File: src/rtl/pid_sequencer_if.sv
// Handshake bundle between the sample-rate controller and its surrounding registers.
// refk carries the reference sample; yk the plant output sampled at the same tick.
interface pid_if #(
  parameter int unsigned N = 18
);
  logic                clear;
  logic                sample_tick;
  logic signed [N-1:0] refk;
  logic signed [N-1:0] yk;
  logic signed [N-1:0] a0;
  logic signed [N-1:0] a1;
  logic signed [N-1:0] a2;
  logic signed [N-1:0] u_out;
  logic                u_valid;
  logic                busy;
  logic                overrun;

  modport master (
    output clear, sample_tick, refk, yk, a0, a1, a2,
    input  u_out, u_valid, busy, overrun
  );

  modport slave (
    input  clear, sample_tick, refk, yk, a0, a1, a2,
    output u_out, u_valid, busy, overrun
  );
endinterface

File: src/rtl/pid_sequencer.sv
// Incremental PID step controller: captures the error on a sample tick, then time-shares
// one signed multiplier over three coefficient products and saturates the result.
module pid_sequencer #(
  parameter int unsigned N = 18,
  parameter int unsigned F = 9,
  parameter int unsigned G = 4
) (
  input logic  clk,
  input logic  rst_n,
  pid_if.slave bus
);

  localparam int unsigned W = N + G;
  localparam int unsigned P = 2 * N;
  localparam logic signed [N-1:0] MaxVal = {1'b0, {(N-1){1'b1}}};
  localparam logic signed [N-1:0] MinVal = {1'b1, {(N-1){1'b0}}};

  typedef enum logic [2:0] {StIdle, StMac0, StMac1, StMac2, StSat} state_e;

  state_e              state_q, state_d;
  logic signed [N-1:0] e0_q, e0_d, e1_q, e1_d, e2_q, e2_d;
  logic signed [N-1:0] c0_q, c0_d, c1_q, c1_d, c2_q, c2_d;
  logic signed [N-1:0] u_prev_q, u_prev_d;
  logic signed [N-1:0] u_out_q, u_out_d;
  logic signed [W-1:0] acc_q, acc_d;
  logic                u_valid_q, u_valid_d;
  logic                overrun_q, overrun_d;
  logic                busy_q;

  logic signed [N:0]   diff;
  logic signed [N-1:0] err_sat;
  logic signed [N-1:0] mul_a, mul_b;
  logic signed [P-1:0] prod;
  logic signed [W-1:0] term;
  logic signed [W-1:0] u_prev_x;
  logic [G:0]          acc_top;
  logic signed [N-1:0] acc_sat;

  // Error formed one bit wider so ref - yk can never wrap before clamping.
  always_comb begin
    diff = {bus.refk[N-1], bus.refk} - {bus.yk[N-1], bus.yk};
    if (diff[N] != diff[N-1]) begin
      err_sat = diff[N] ? MinVal : MaxVal;
    end else begin
      err_sat = diff[N-1:0];
    end
  end

  // Single shared multiplier; operands are steered by the MAC phase.
  always_comb begin
    mul_a = '0;
    mul_b = '0;
    unique case (state_q)
      StMac0:  begin mul_a = c0_q; mul_b = e0_q; end
      StMac1:  begin mul_a = c1_q; mul_b = e1_q; end
      StMac2:  begin mul_a = c2_q; mul_b = e2_q; end
      default: ;
    endcase
    prod     = P'(mul_a) * P'(mul_b);
    term     = W'(prod >>> F);
    u_prev_x = W'(u_prev_q);
  end

  // Guard bits plus the N-bit sign bit must agree for the value to fit in N bits.
  always_comb begin
    acc_top = acc_q[W-1:N-1];
    if ((&acc_top) || !(|acc_top)) begin
      acc_sat = acc_q[N-1:0];
    end else begin
      acc_sat = acc_q[W-1] ? MinVal : MaxVal;
    end
  end

  always_comb begin
    state_d   = state_q;
    e0_d      = e0_q;
    e1_d      = e1_q;
    e2_d      = e2_q;
    c0_d      = c0_q;
    c1_d      = c1_q;
    c2_d      = c2_q;
    u_prev_d  = u_prev_q;
    acc_d     = acc_q;
    u_out_d   = u_out_q;
    u_valid_d = 1'b0;
    overrun_d = 1'b0;

    unique case (state_q)
      StIdle: begin
        if (bus.clear) begin
          e0_d     = '0;
          e1_d     = '0;
          e2_d     = '0;
          u_prev_d = '0;
        end else if (bus.sample_tick) begin
          e2_d    = e1_q;
          e1_d    = e0_q;
          e0_d    = err_sat;
          c0_d    = bus.a0;
          c1_d    = bus.a1;
          c2_d    = bus.a2;
          state_d = StMac0;
        end
      end
      StMac0: begin
        acc_d   = u_prev_x + term;
        state_d = StMac1;
      end
      StMac1: begin
        acc_d   = acc_q + term;
        state_d = StMac2;
      end
      StMac2: begin
        acc_d   = acc_q + term;
        state_d = StSat;
      end
      StSat: begin
        u_out_d   = acc_sat;
        u_prev_d  = acc_sat;
        u_valid_d = 1'b1;
        state_d   = StIdle;
      end
      default: state_d = StIdle;
    endcase

    // Clear aborts a step in flight and wins over any tick arriving with it.
    if (state_q != StIdle) begin
      if (bus.clear) begin
        state_d   = StIdle;
        e0_d      = '0;
        e1_d      = '0;
        e2_d      = '0;
        u_prev_d  = '0;
        u_out_d   = u_out_q;
        u_valid_d = 1'b0;
      end else begin
        overrun_d = bus.sample_tick;
      end
    end
  end

  always_ff @(posedge clk or negedge rst_n) begin
    if (!rst_n) begin
      state_q   <= StIdle;
      e0_q      <= '0;
      e1_q      <= '0;
      e2_q      <= '0;
      c0_q      <= '0;
      c1_q      <= '0;
      c2_q      <= '0;
      u_prev_q  <= '0;
      acc_q     <= '0;
      u_out_q   <= '0;
      u_valid_q <= 1'b0;
      overrun_q <= 1'b0;
      busy_q    <= 1'b0;
    end else begin
      state_q   <= state_d;
      e0_q      <= e0_d;
      e1_q      <= e1_d;
      e2_q      <= e2_d;
      c0_q      <= c0_d;
      c1_q      <= c1_d;
      c2_q      <= c2_d;
      u_prev_q  <= u_prev_d;
      acc_q     <= acc_d;
      u_out_q   <= u_out_d;
      u_valid_q <= u_valid_d;
      overrun_q <= overrun_d;
      busy_q    <= (state_d != StIdle);
    end
  end

  assign bus.u_out   = u_out_q;
  assign bus.u_valid = u_valid_q;
  assign bus.busy    = busy_q;
  assign bus.overrun = overrun_q;

endmodule

File: src/flat_wrapper.sv
// flat-port wrapper written by rule: the top's interface ports become plain ports
module pid_sequencer_flat 
#(
  parameter int unsigned N = 18,
  parameter int unsigned F = 9,
  parameter int unsigned G = 4
)
  (clk, rst_n, bus_clear, bus_sample_tick, bus_refk, bus_yk, bus_a0, bus_a1, bus_a2, bus_u_out, bus_u_valid, bus_busy, bus_overrun);
  pid_if #(.N(N)) bus_i ();
  input logic clk;
  input logic rst_n;
  input wire logic [$bits(bus_i.clear)-1:0] bus_clear;
  input wire logic [$bits(bus_i.sample_tick)-1:0] bus_sample_tick;
  input wire logic [$bits(bus_i.refk)-1:0] bus_refk;
  input wire logic [$bits(bus_i.yk)-1:0] bus_yk;
  input wire logic [$bits(bus_i.a0)-1:0] bus_a0;
  input wire logic [$bits(bus_i.a1)-1:0] bus_a1;
  input wire logic [$bits(bus_i.a2)-1:0] bus_a2;
  output wire logic [$bits(bus_i.u_out)-1:0] bus_u_out;
  output wire logic [$bits(bus_i.u_valid)-1:0] bus_u_valid;
  output wire logic [$bits(bus_i.busy)-1:0] bus_busy;
  output wire logic [$bits(bus_i.overrun)-1:0] bus_overrun;
  assign bus_i.clear = bus_clear;
  assign bus_i.sample_tick = bus_sample_tick;
  assign bus_i.refk = bus_refk;
  assign bus_i.yk = bus_yk;
  assign bus_i.a0 = bus_a0;
  assign bus_i.a1 = bus_a1;
  assign bus_i.a2 = bus_a2;
  assign bus_u_out = bus_i.u_out;
  assign bus_u_valid = bus_i.u_valid;
  assign bus_busy = bus_i.busy;
  assign bus_overrun = bus_i.overrun;
  pid_sequencer #(.N(N), .F(F), .G(G)) u_core (.clk(clk), .rst_n(rst_n), .bus(bus_i));
endmodule
File: config.mk
export PLATFORM = ihp-sg13g2
export DESIGN_NAME = pid_sequencer_flat
export DESIGN_NICKNAME = d
export VERILOG_FILES = /design/src/rtl/pid_sequencer_if.sv /design/src/rtl/pid_sequencer.sv /design/src/flat_wrapper.sv
export SDC_FILE = /design/constraint.sdc
export NUM_CORES = 1
export LEC_CHECK = 0
export BUFFER_PORTS_ARGS = -buffer_cell sg13g2_buf_4
export CAP_MARGIN = 10
export CORE_MARGIN = 22
export CORE_UTILIZATION = 55
export CTS_BUF_LIST = sg13g2_buf_8
export DETAILED_ROUTE_END_ITERATION = 16
export GPL_ROUTABILITY_DRIVEN = 0
export GPL_TIMING_DRIVEN = 0
export PLACE_DENSITY = 0.78
export SLEW_MARGIN = 15
export SYNTH_ARGS = -nofsm -noshare
export SYNTH_HDL_FRONTEND = slang
export SYNTH_SLANG_ARGS = --single-unit
File: constraint.sdc
create_clock -name clk -period 5 [get_ports clk]
set_input_delay 1 -clock clk [delete_from_list [all_inputs] [get_ports clk]]
set_output_delay 1 -clock clk [all_outputs]
set_load 0.02 [all_outputs]
* Word-level counts from Yosys, hierarchy flattened
Index checks and enable logic that the tools add are counted.
Cells by class: equality and inequality tests 6, bitwise logic cells 1, mux-type cells 39, add/subtract/negate cells 3, multiply operators 1, reduce and logical (&&, ||, !) cells 10
Operator list (count):
- 18-bit two-way mux | 25
- 18-bit case mux with 3 select lines | 2
- 22-bit case mux with 2 select lines | 1
- 18-bit case mux with 2 select lines | 1
- 18-bit by 18-bit multiplier with 31-bit output | 1
- 18-bit by 22-bit adder with 22-bit output | 1
- 22-bit adder | 1
- 18-bit by 18-bit subtractor with 19-bit output | 1
- 3-bit two-way mux | 4
- 3-bit case mux with 4 select lines | 1
- 3-bit by 2-bit equality test with 1-bit output, second input constant | 2
- 3-bit nonzero test | 2
- 1-bit two-way mux | 5
- 5-bit AND reduction | 1
- 5-bit OR reduction | 1
- 3-bit by 1-bit equality test with 1-bit output, second input constant | 1
- 3-bit equality test, second input constant | 1
- 3-bit zero test | 1
- 3-bit AND reduction | 1
- 2-bit inequality test, second input constant | 1
- 2-bit nonzero test | 1
- 2-bit OR reduction | 1
- 1-bit zero test | 1
- 1-bit logical OR | 1
- other kinds (2) | 2
Word-level totals: flip-flop bits (word level) 172

* Depth between registers and ports, before layout
Gate-level depths: netlist of run 1.
depth after elaboration 8, mapped depth 49, mapped depth without buffers 33

* Worst setup path before layout of run 1
No wires, ideal clock.
path kind flip-flop to flip-flop, start register u_core.state_q[0], end register u_core.acc_q[21], arrival 4.866 ns, library setup time 0.123 ns, clock period less this slack 4.989 ns, setup slack 0.011 ns, path buffers 11, cell stages (with the launch flop) 44, data required time 4.877 ns, cell sequence dfrbpq_1 buf_16 buf_16 mux2_1 mux2_1 buf_8 nand3_1 buf_2 xor2_1 xor2_1 xnor2_1 xnor2_1 buf_4 mux2_1 buf_2 o21ai_1 a221oi_1 nor4_2 [8 not listed] a21oi_2 and2_1 buf_8 xor2_1 a22oi_1 nor2b_1 a221oi_1 buf_4 a22oi_1 nand3_1 a21o_1 a21o_2 buf_8 nor2_1 a21oi_2 o21ai_1 a221oi_1 xnor2_1
Between the ends: longest elaborated chain between the ends 5
RTL lines:
- start, declared | line pid_sequencer.sv:20 | state_e state_q, state_d;
- start signal, assigned | line pid_sequencer.sv:144 | state_q <= StIdle;
- start signal, assigned | line pid_sequencer.sv:158 | state_q <= state_d;
- 3-bit by 2-bit equality test with 1-bit output / 3-bit by 1-bit equality test with 1-bit output (equally long branches) | line pid_sequencer.sv:53, pid_sequencer.sv:88
- 18-bit case mux with 3 select lines | line pid_sequencer.sv:53 | unique case (state_q)
- 18-bit by 18-bit multiplier with 31-bit output | line pid_sequencer.sv:59 | prod = P'(mul_a) * P'(mul_b);
- 18-bit by 22-bit adder with 22-bit output / 22-bit adder (equally long branches) | line pid_sequencer.sv:106, pid_sequencer.sv:110, pid_sequencer.sv:114
- 22-bit case mux with 2 select lines | line pid_sequencer.sv:88 | unique case (state_q)
- end signal, assigned | line pid_sequencer.sv:152 | acc_q <= '0;
- end signal, assigned | line pid_sequencer.sv:166 | acc_q <= acc_d;
- end, declared | line pid_sequencer.sv:25 | logic signed [W-1:0] acc_q, acc_d;
Several ways; a longest one is shown, not always the timed one. A chain may end at the register's enable or synchronous reset.

* Final worst setup path of run 1
start register u_core.state_q[2], end register u_core.acc_q[19]
The elaborated chain is that of the path after synthesis.

==> impl_metrics.tcl, run 1 <==
set metrics [dict create \
    synth_nets 3926 \
    seqPwrFrac_pct 38.1 \
    pre_cts_ws_ps -2445 \
    dp_hpwl_um 99340 \
    p_per_area_nw_per_um2 109.8 \
    reg2reg_slack_ps -1290 \
    mostFrequentLayoutCells "buf_1, xnor2_1, nand2_1" \
    first_iter_violations 2508 \
    internal-power_mw 4.194 \
    dieArea_um2 114100 \
    wl_per_cell_um 28.65 \
    numCtsBuffers 49 \
    final_antenna_net_count 0 \
    drv_fanout 1 \
    synth_area_per_cell_um2 12.38 \
    max_freq_mhz 159.0 \
    pin_count 115 \
    grt_antenna_before_repair 0 \
    max_stage_delay_ps 240 \
    seq_area_frac_synth_pct 17.76 \
    drt-total-wl_um 131400 \
    rsz0062_at_grt "true" \
    clock-sinks 172 \
    fin_setup_tns_ps -12250 \
    critPathSlowestCell "a221oi_1" \
    final_cells 4587 \
    tapCellCount 0 \
    grt_max_degree 17 \
    post_drt_via_cell_ratio 6.513 \
    cp-start-kind "register" \
    clockRootBuffer "buf_8" \
    combPwrFrac_pct 42.7 \
    synth-seq-cells 172 \
    fin_crit_sh_pct 125.8 \
    grt_overflow_total 0 \
    slew_violations 0 \
    drcViolationCount 0 \
    synthCells 3832 \
    setup_viol 16 \
    grt_pass1_vias 28590 \
    areaGrowthSynthToFinish_pct 18.84 \
    cts_max_level 5 \
    static-leakage-power_nw 2203 \
    fp.dieH_um 337.7 \
    nNetsFinal 4671 \
    switching_power_mw 1.994 \
    dr_total_vias 29880 \
    die_w_um 337.7 \
    path_class "register to register" \
    critical_path_arrival_ps 6490 \
    mostFrequentLayoutCell "buf_1" \
    netSwitchingFraction_pct 32.21 \
    end_kind "register" \
    violations "max-fanout violations, negative setup slack" \
    relSlewSlack_pct 84.64 \
    hold_path.class "register to register" \
    first_pass_iters 5 \
    vdd_drop_max_uv 3406 \
    status "finished with violations" \
    max-clock-path-buffers 3 \
    fin_ws_ps -1291 \
    cpMostUsedCell "buf_8" \
    worst-path-max-fanout 8 \
    cts_tree "built" \
    worst_ep_required_time_ps 5200 \
    grt_usage_pct 14.87 \
    drive_above_1_share_pct 15.24 \
    period_needed_ps 6291 \
    netlist_area_um2 47450 \
    port-buffer-count 112 \
    synth.distinct_cells 41 \
    clockPowerShare_pct 19.2 \
    placed_cells 4120 \
    num_antenna_cells 0 \
    fp.coreArea_um2 85360 \
    hold_violations 0 \
    initial_core_util_pct 55.59 \
    clk_latency_ps 340 \
    yosys_warnings 1 \
    fill_cells 4324 \
    skew_ps 14.86 \
    rows 77 \
    grt_pass1_wl_um 196500 \
    max_slew.worst_pin.slew_ps 385.0 \
    clk_pin_slew_worst_paths_ps 30 \
    cap_violations 0 \
]
logic make-up (layout without fill, tap and decap cells):
family | count (synthesis) | after routing | share of synthesized area, %
mux | 148 | 148 | 5.667
buf+inv | 518 | 1273 | 11.30
xor+xnor | 627 | 627 | 19.18
compound gates | 840 | 840 | 18.05
flops | 172 | 172 | 17.76
simple gates | 1527 | 1527 | 28.04
synthesized netlist by cell type:
library cell,number,area share [%]
nand3_1,120,2.3
buf_8,42,2.1
nand2_1,405,6.2
buf_16,10,0.96
inv_2,2,0.031
and3_2,1,0.027
nor3_2,15,0.52
nor2_2,14,0.32
nor2b_1,64,1.2
buf_4,59,1.8
a21oi_2,13,0.40
a22oi_1,98,2.2
a21o_1,140,3.7
or4_1,10,0.31
or2_1,64,1.2
nor4_1,25,0.57
nor4_2,11,0.50
a221oi_1,32,0.98
xor2_1,152,4.7
a21o_2,3,0.092
xnor2_1,475,15
and2_1,99,1.9
nor2b_2,2,0.054
mux2_1,146,5.6
nand4_1,43,0.99
nor2_1,400,6.1
nand2_2,7,0.16
a21oi_1,292,5.6
nor3_1,61,1.2
buf_2,113,2.2
inv_1,59,0.68
mux2_2,2,0.084
buf_1,232,3.5
nand3b_1,67,1.8
dfrbpq_1,172,18
o21ai_1,262,5.0
or3_1,16,0.43
and4_1,10,0.31
inv_8,1,0.038
nand2b_1,71,1.4
and3_1,22,0.59
routing by layer:
metal   global-route usage (%)  wire length, um  part of all wire (%)  vias to the layer above
Metal1                       -                -                     -                    14420
Metal2                   34.25            57310                    44                    13370
Metal4                   4.223            18620                    14                      189
Metal5                  0.7601             2702                   2.1                        -
Metal3                   21.89            52780                    40                     1898
registers in the layout, indices dropped and copies added, names as in the netlist:
register / cells
u_core.bus.busy: 1
u_core.c0_q: 18
u_core.bus.u_valid: 1
u_core.e1_q: 18
u_core.c2_q: 18
u_core.bus.u_out: 18
u_core.acc_q: 22
u_core.e2_q: 18
u_core.u_prev_q: 18
u_core.c1_q: 18
u_core.state_q: 3
u_core.bus.overrun: 1
u_core.e0_q: 18
path summary, 6_finish.rpt:
check	depth (start not counted)	startpoint	to
setup / recovery	51	u_core.state_q[2]	u_core.acc_q[19]
hold / removal	2	u_core.e2_q[17]	u_core.e2_q[17]
setup reg to reg	51	u_core.state_q[2]	u_core.acc_q[19]
hold reg to reg	2	u_core.e2_q[17]	u_core.e2_q[17]
max in group asynchronous	6	rst_n	u_core.u_prev_q[5]
min in group asynchronous	2	rst_n	u_core.e0_q[12]
timing repair:
item                       CTS  global route
resized for setup          278            65
setup buffers              424            68
hold buffers                 0             0
setup endpoints to repair   28            34
pin swaps                  180            90
cell type report:
cell class              instances  area, um2  area share (%)
repair buffers                703       7209           12.78
multi-input cells            3142      34150           60.57
flip-flops and latches        172       8430           14.95
clock inverters                12      65.32          0.1158
clock buffers                  49       1156           2.050
plain buffers                 447       5019           8.900
inverters                      62      357.4          0.6339
power by group through the flow:
stage | sequential (mW) | clock [mW] | combinational, mW
global placement | 2.37 | 0 | 2.01
finish | 2.36 | 1.19 | 2.64
floorplan | 2.36 | 0 | 1.49
detailed placement | 2.37 | 0 | 2.13
global route | 2.38 | 1.25 | 2.82
CTS | 2.36 | 1.18 | 2.49
critical path: cells and delay by family (launching register included):
family	cells	cell delay [ps]
compound gates	21	2810
xor+xnor	3	440
buf+inv	20	1960
flops	1	180
mux	1	150
simple gates	6	600
stage by stage:
| step | cell area, um2 | hold slack (ps) | util (%) | total power [mW] |
|---|---|---|---|---|
| after floorplan | 47450 | 277.6 | - | 3.848 |
| after global placement | 49080 | 286.0 | 57.49 | 4.371 |
| after detailed placement | 50350 | 288.1 | 58.99 | 4.502 |
| after CTS | 56130 | 293.6 | 65.76 | 6.029 |
| after global routing | 56390 | 311.3 | 66.06 | 6.453 |
| final | 56390 | 299.9 | 66.06 | 6.190 |
(Power assumes the default switching activity.)
==> run 2, diff against run 1 <==
- RECOVER_POWER: default -> 100
==> run 2 against run 1 <==
  * The run still ends with max-fanout violations, negative setup slack unresolved
  * Fmax decreased by 0.21%
  * Power shrank 0.56%
  * Register-to-register slack about the same
  * Sequential share of layout area increased by 0.052 points
  * Combinational power barely moved
  * Critical path depth unchanged
  * Routed wire length hardly changed
  * Worst hold slack about the same
  * Final cell count did not move
  * Flip-flop and latch count is the same
  * Critical endpoint unchanged
  * Non-clock buffer count unchanged
  * Clock skew up 0.84 ps
==> impl_metrics.tcl, run 2 (same netlist as run 1, synthesis figures left out) <==
set metrics [dict create \
    die_w_um 337.7 \
    post_drt_via_cell_ratio 6.503 \
    hold_violations 0 \
    multi_input_area_um2 34140 \
    grt_pass1_wl_um 196500 \
    rows 77 \
    cts_max_level 5 \
    wl_metal4_um 18540 \
    max_stage_delay_ps 250 \
    largest-register "u_core.acc_q" \
    register_area_um2 8430 \
    cpMostUsedCell "buf_8" \
    slew_violations 0 \
    setup_viol 16 \
    fin_ws_ps -1304 \
    final_antenna_net_count 0 \
    p_per_area_nw_per_um2 109.5 \
    worst-path-max-fanout 8 \
    dieArea_um2 114100 \
    numCtsBuffers 49 \
    reg2reg_slack_ps -1300 \
    relSlewSlack_pct 84.86 \
    clk_pin_slew_worst_paths_ps 30 \
    static-leakage-power_nw 2212 \
    grt_overflow_total 0 \
    hold_buffers 0 \
    first_pass_iters 5 \
    fp.dieH_um 337.7 \
    hold_path.class "register to register" \
    rsz0062_at_grt "true" \
    routed-wl-metal3_um 52910 \
    fin_crit_sh_pct 126.1 \
    drt-total-wl_um 131500 \
    mostFrequentLayoutCell "buf_1" \
    clk_latency_ps 340 \
    vdd_drop_max_uv 3376 \
    grt_max_degree 17 \
    tapCellCount 0 \
    cts_tree "built" \
    wl_per_cell_um 28.67 \
    fill_cells 4324 \
    worst_ep_required_time_ps 5200 \
    drive_above_1_share_pct 14.63 \
    dr_total_vias 29830 \
    dp_hpwl_um 99340 \
    max_freq_mhz 158.6 \
    initial_core_util_pct 55.59 \
    num_antenna_cells 0 \
    drv_fanout 1 \
    cp-start-kind "register" \
    violations "max-fanout violations, negative setup slack" \
    wl_metal2_um 57410 \
    grt_antenna_before_repair 0 \
    path_class "register to register" \
    port-buffer-count 112 \
    fin_setup_tns_ps -12520 \
    holdWs_ps 299.6 \
    pin_count 115 \
    cap_violations 0 \
    nNetsFinal 4671 \
    clockRootBuffer "buf_8" \
    status "finished with violations" \
    critical_path_arrival_ps 6510 \
    skew_ps 15.70 \
    first_iter_violations 2458 \
    top_layer "Metal5" \
    critPathSlowestCell "a221oi_1" \
    areaGrowthSynthToFinish_pct 18.43 \
    drcViolationCount 0 \
    fp.coreArea_um2 85360 \
    grt_usage_pct 14.87 \
    max_slew.worst_pin.slew_ps 379.5 \
    max-clock-path-buffers 3 \
    end_kind "register" \
    period_needed_ps 6304 \
    grt_pass1_vias 28590 \
    largest_reg_flops 22 \
    clock-sinks 172 \
    mostFrequentLayoutCells "buf_1, xnor2_1, nand2_1" \
]
run 2: metal layers:
metal	up-vias	track usage, %
Metal2	13330	34.25
Metal4	203	4.223
Metal3	1884	21.89
Metal5	-	0.7601
Metal1	14410	-
run 2: stage by stage:
step | util (%) | area (um2) | std cells | setup slack, ps | power, mW
2_1_floorplan | - | 47450 | 3832 | 10.70 | 3.848
6_report | 65.83 | 56190 | 4587 | -1304 | 6.155
5_1_grt | 65.83 | 56190 | 4587 | -1644 | 6.414
3_3_place_gp | 57.49 | 49080 | 3944 | -971.9 | 4.371
3_5_place_dp | 58.99 | 50350 | 4120 | -2445 | 4.502
4_1_cts | 65.76 | 56130 | 4593 | -822.4 | 6.029
run 2: worst paths after layout:
check | startpoint | end | depth (start not counted)
setup / recovery | u_core.state_q[2] | u_core.acc_q[19] | 51
hold / removal | u_core.e2_q[17] | u_core.e2_q[17] | 2
setup reg to reg | u_core.state_q[2] | u_core.acc_q[19] | 51
hold reg to reg | u_core.e2_q[17] | u_core.e2_q[17] | 2
max in group asynchronous | rst_n | u_core.u_prev_q[5] | 6
min in group asynchronous | rst_n | u_core.e0_q[12] | 2
run 2: layout make-up:
class	count	area share, %
buffer	447	8.924
clock buffer	49	2.057
clock inverter	12	0.1162
inverter	62	0.6361
multi-input combinational	3142	60.75
sequential	172	15.00
timing repair buffer	703	12.51
run 2: repair_timing:
action	4_1_cts	5_1_grt
pin swaps	180	90
setup endpoints to repair	28	34
setup buffers	424	68
resized for setup	278	65
run 2: worst max-delay path: cells and delay by family, from the launching register on:
kind / cells / cell delay, ps
muxes: 1 / 150
AOI/OAI and AO/OA: 22 / 2930
buffers and inverters: 20 / 1960
DFF: 1 / 180
and+or+nand+nor: 5 / 500
xor gates and xnor gates: 3 / 450
run 2: report_power, final:
part           switching, mW  total (mW)  internal (mW)
clock network          0.464        1.19          0.725
registers              0.115        2.36           2.24
logic                   1.42        2.61           1.19
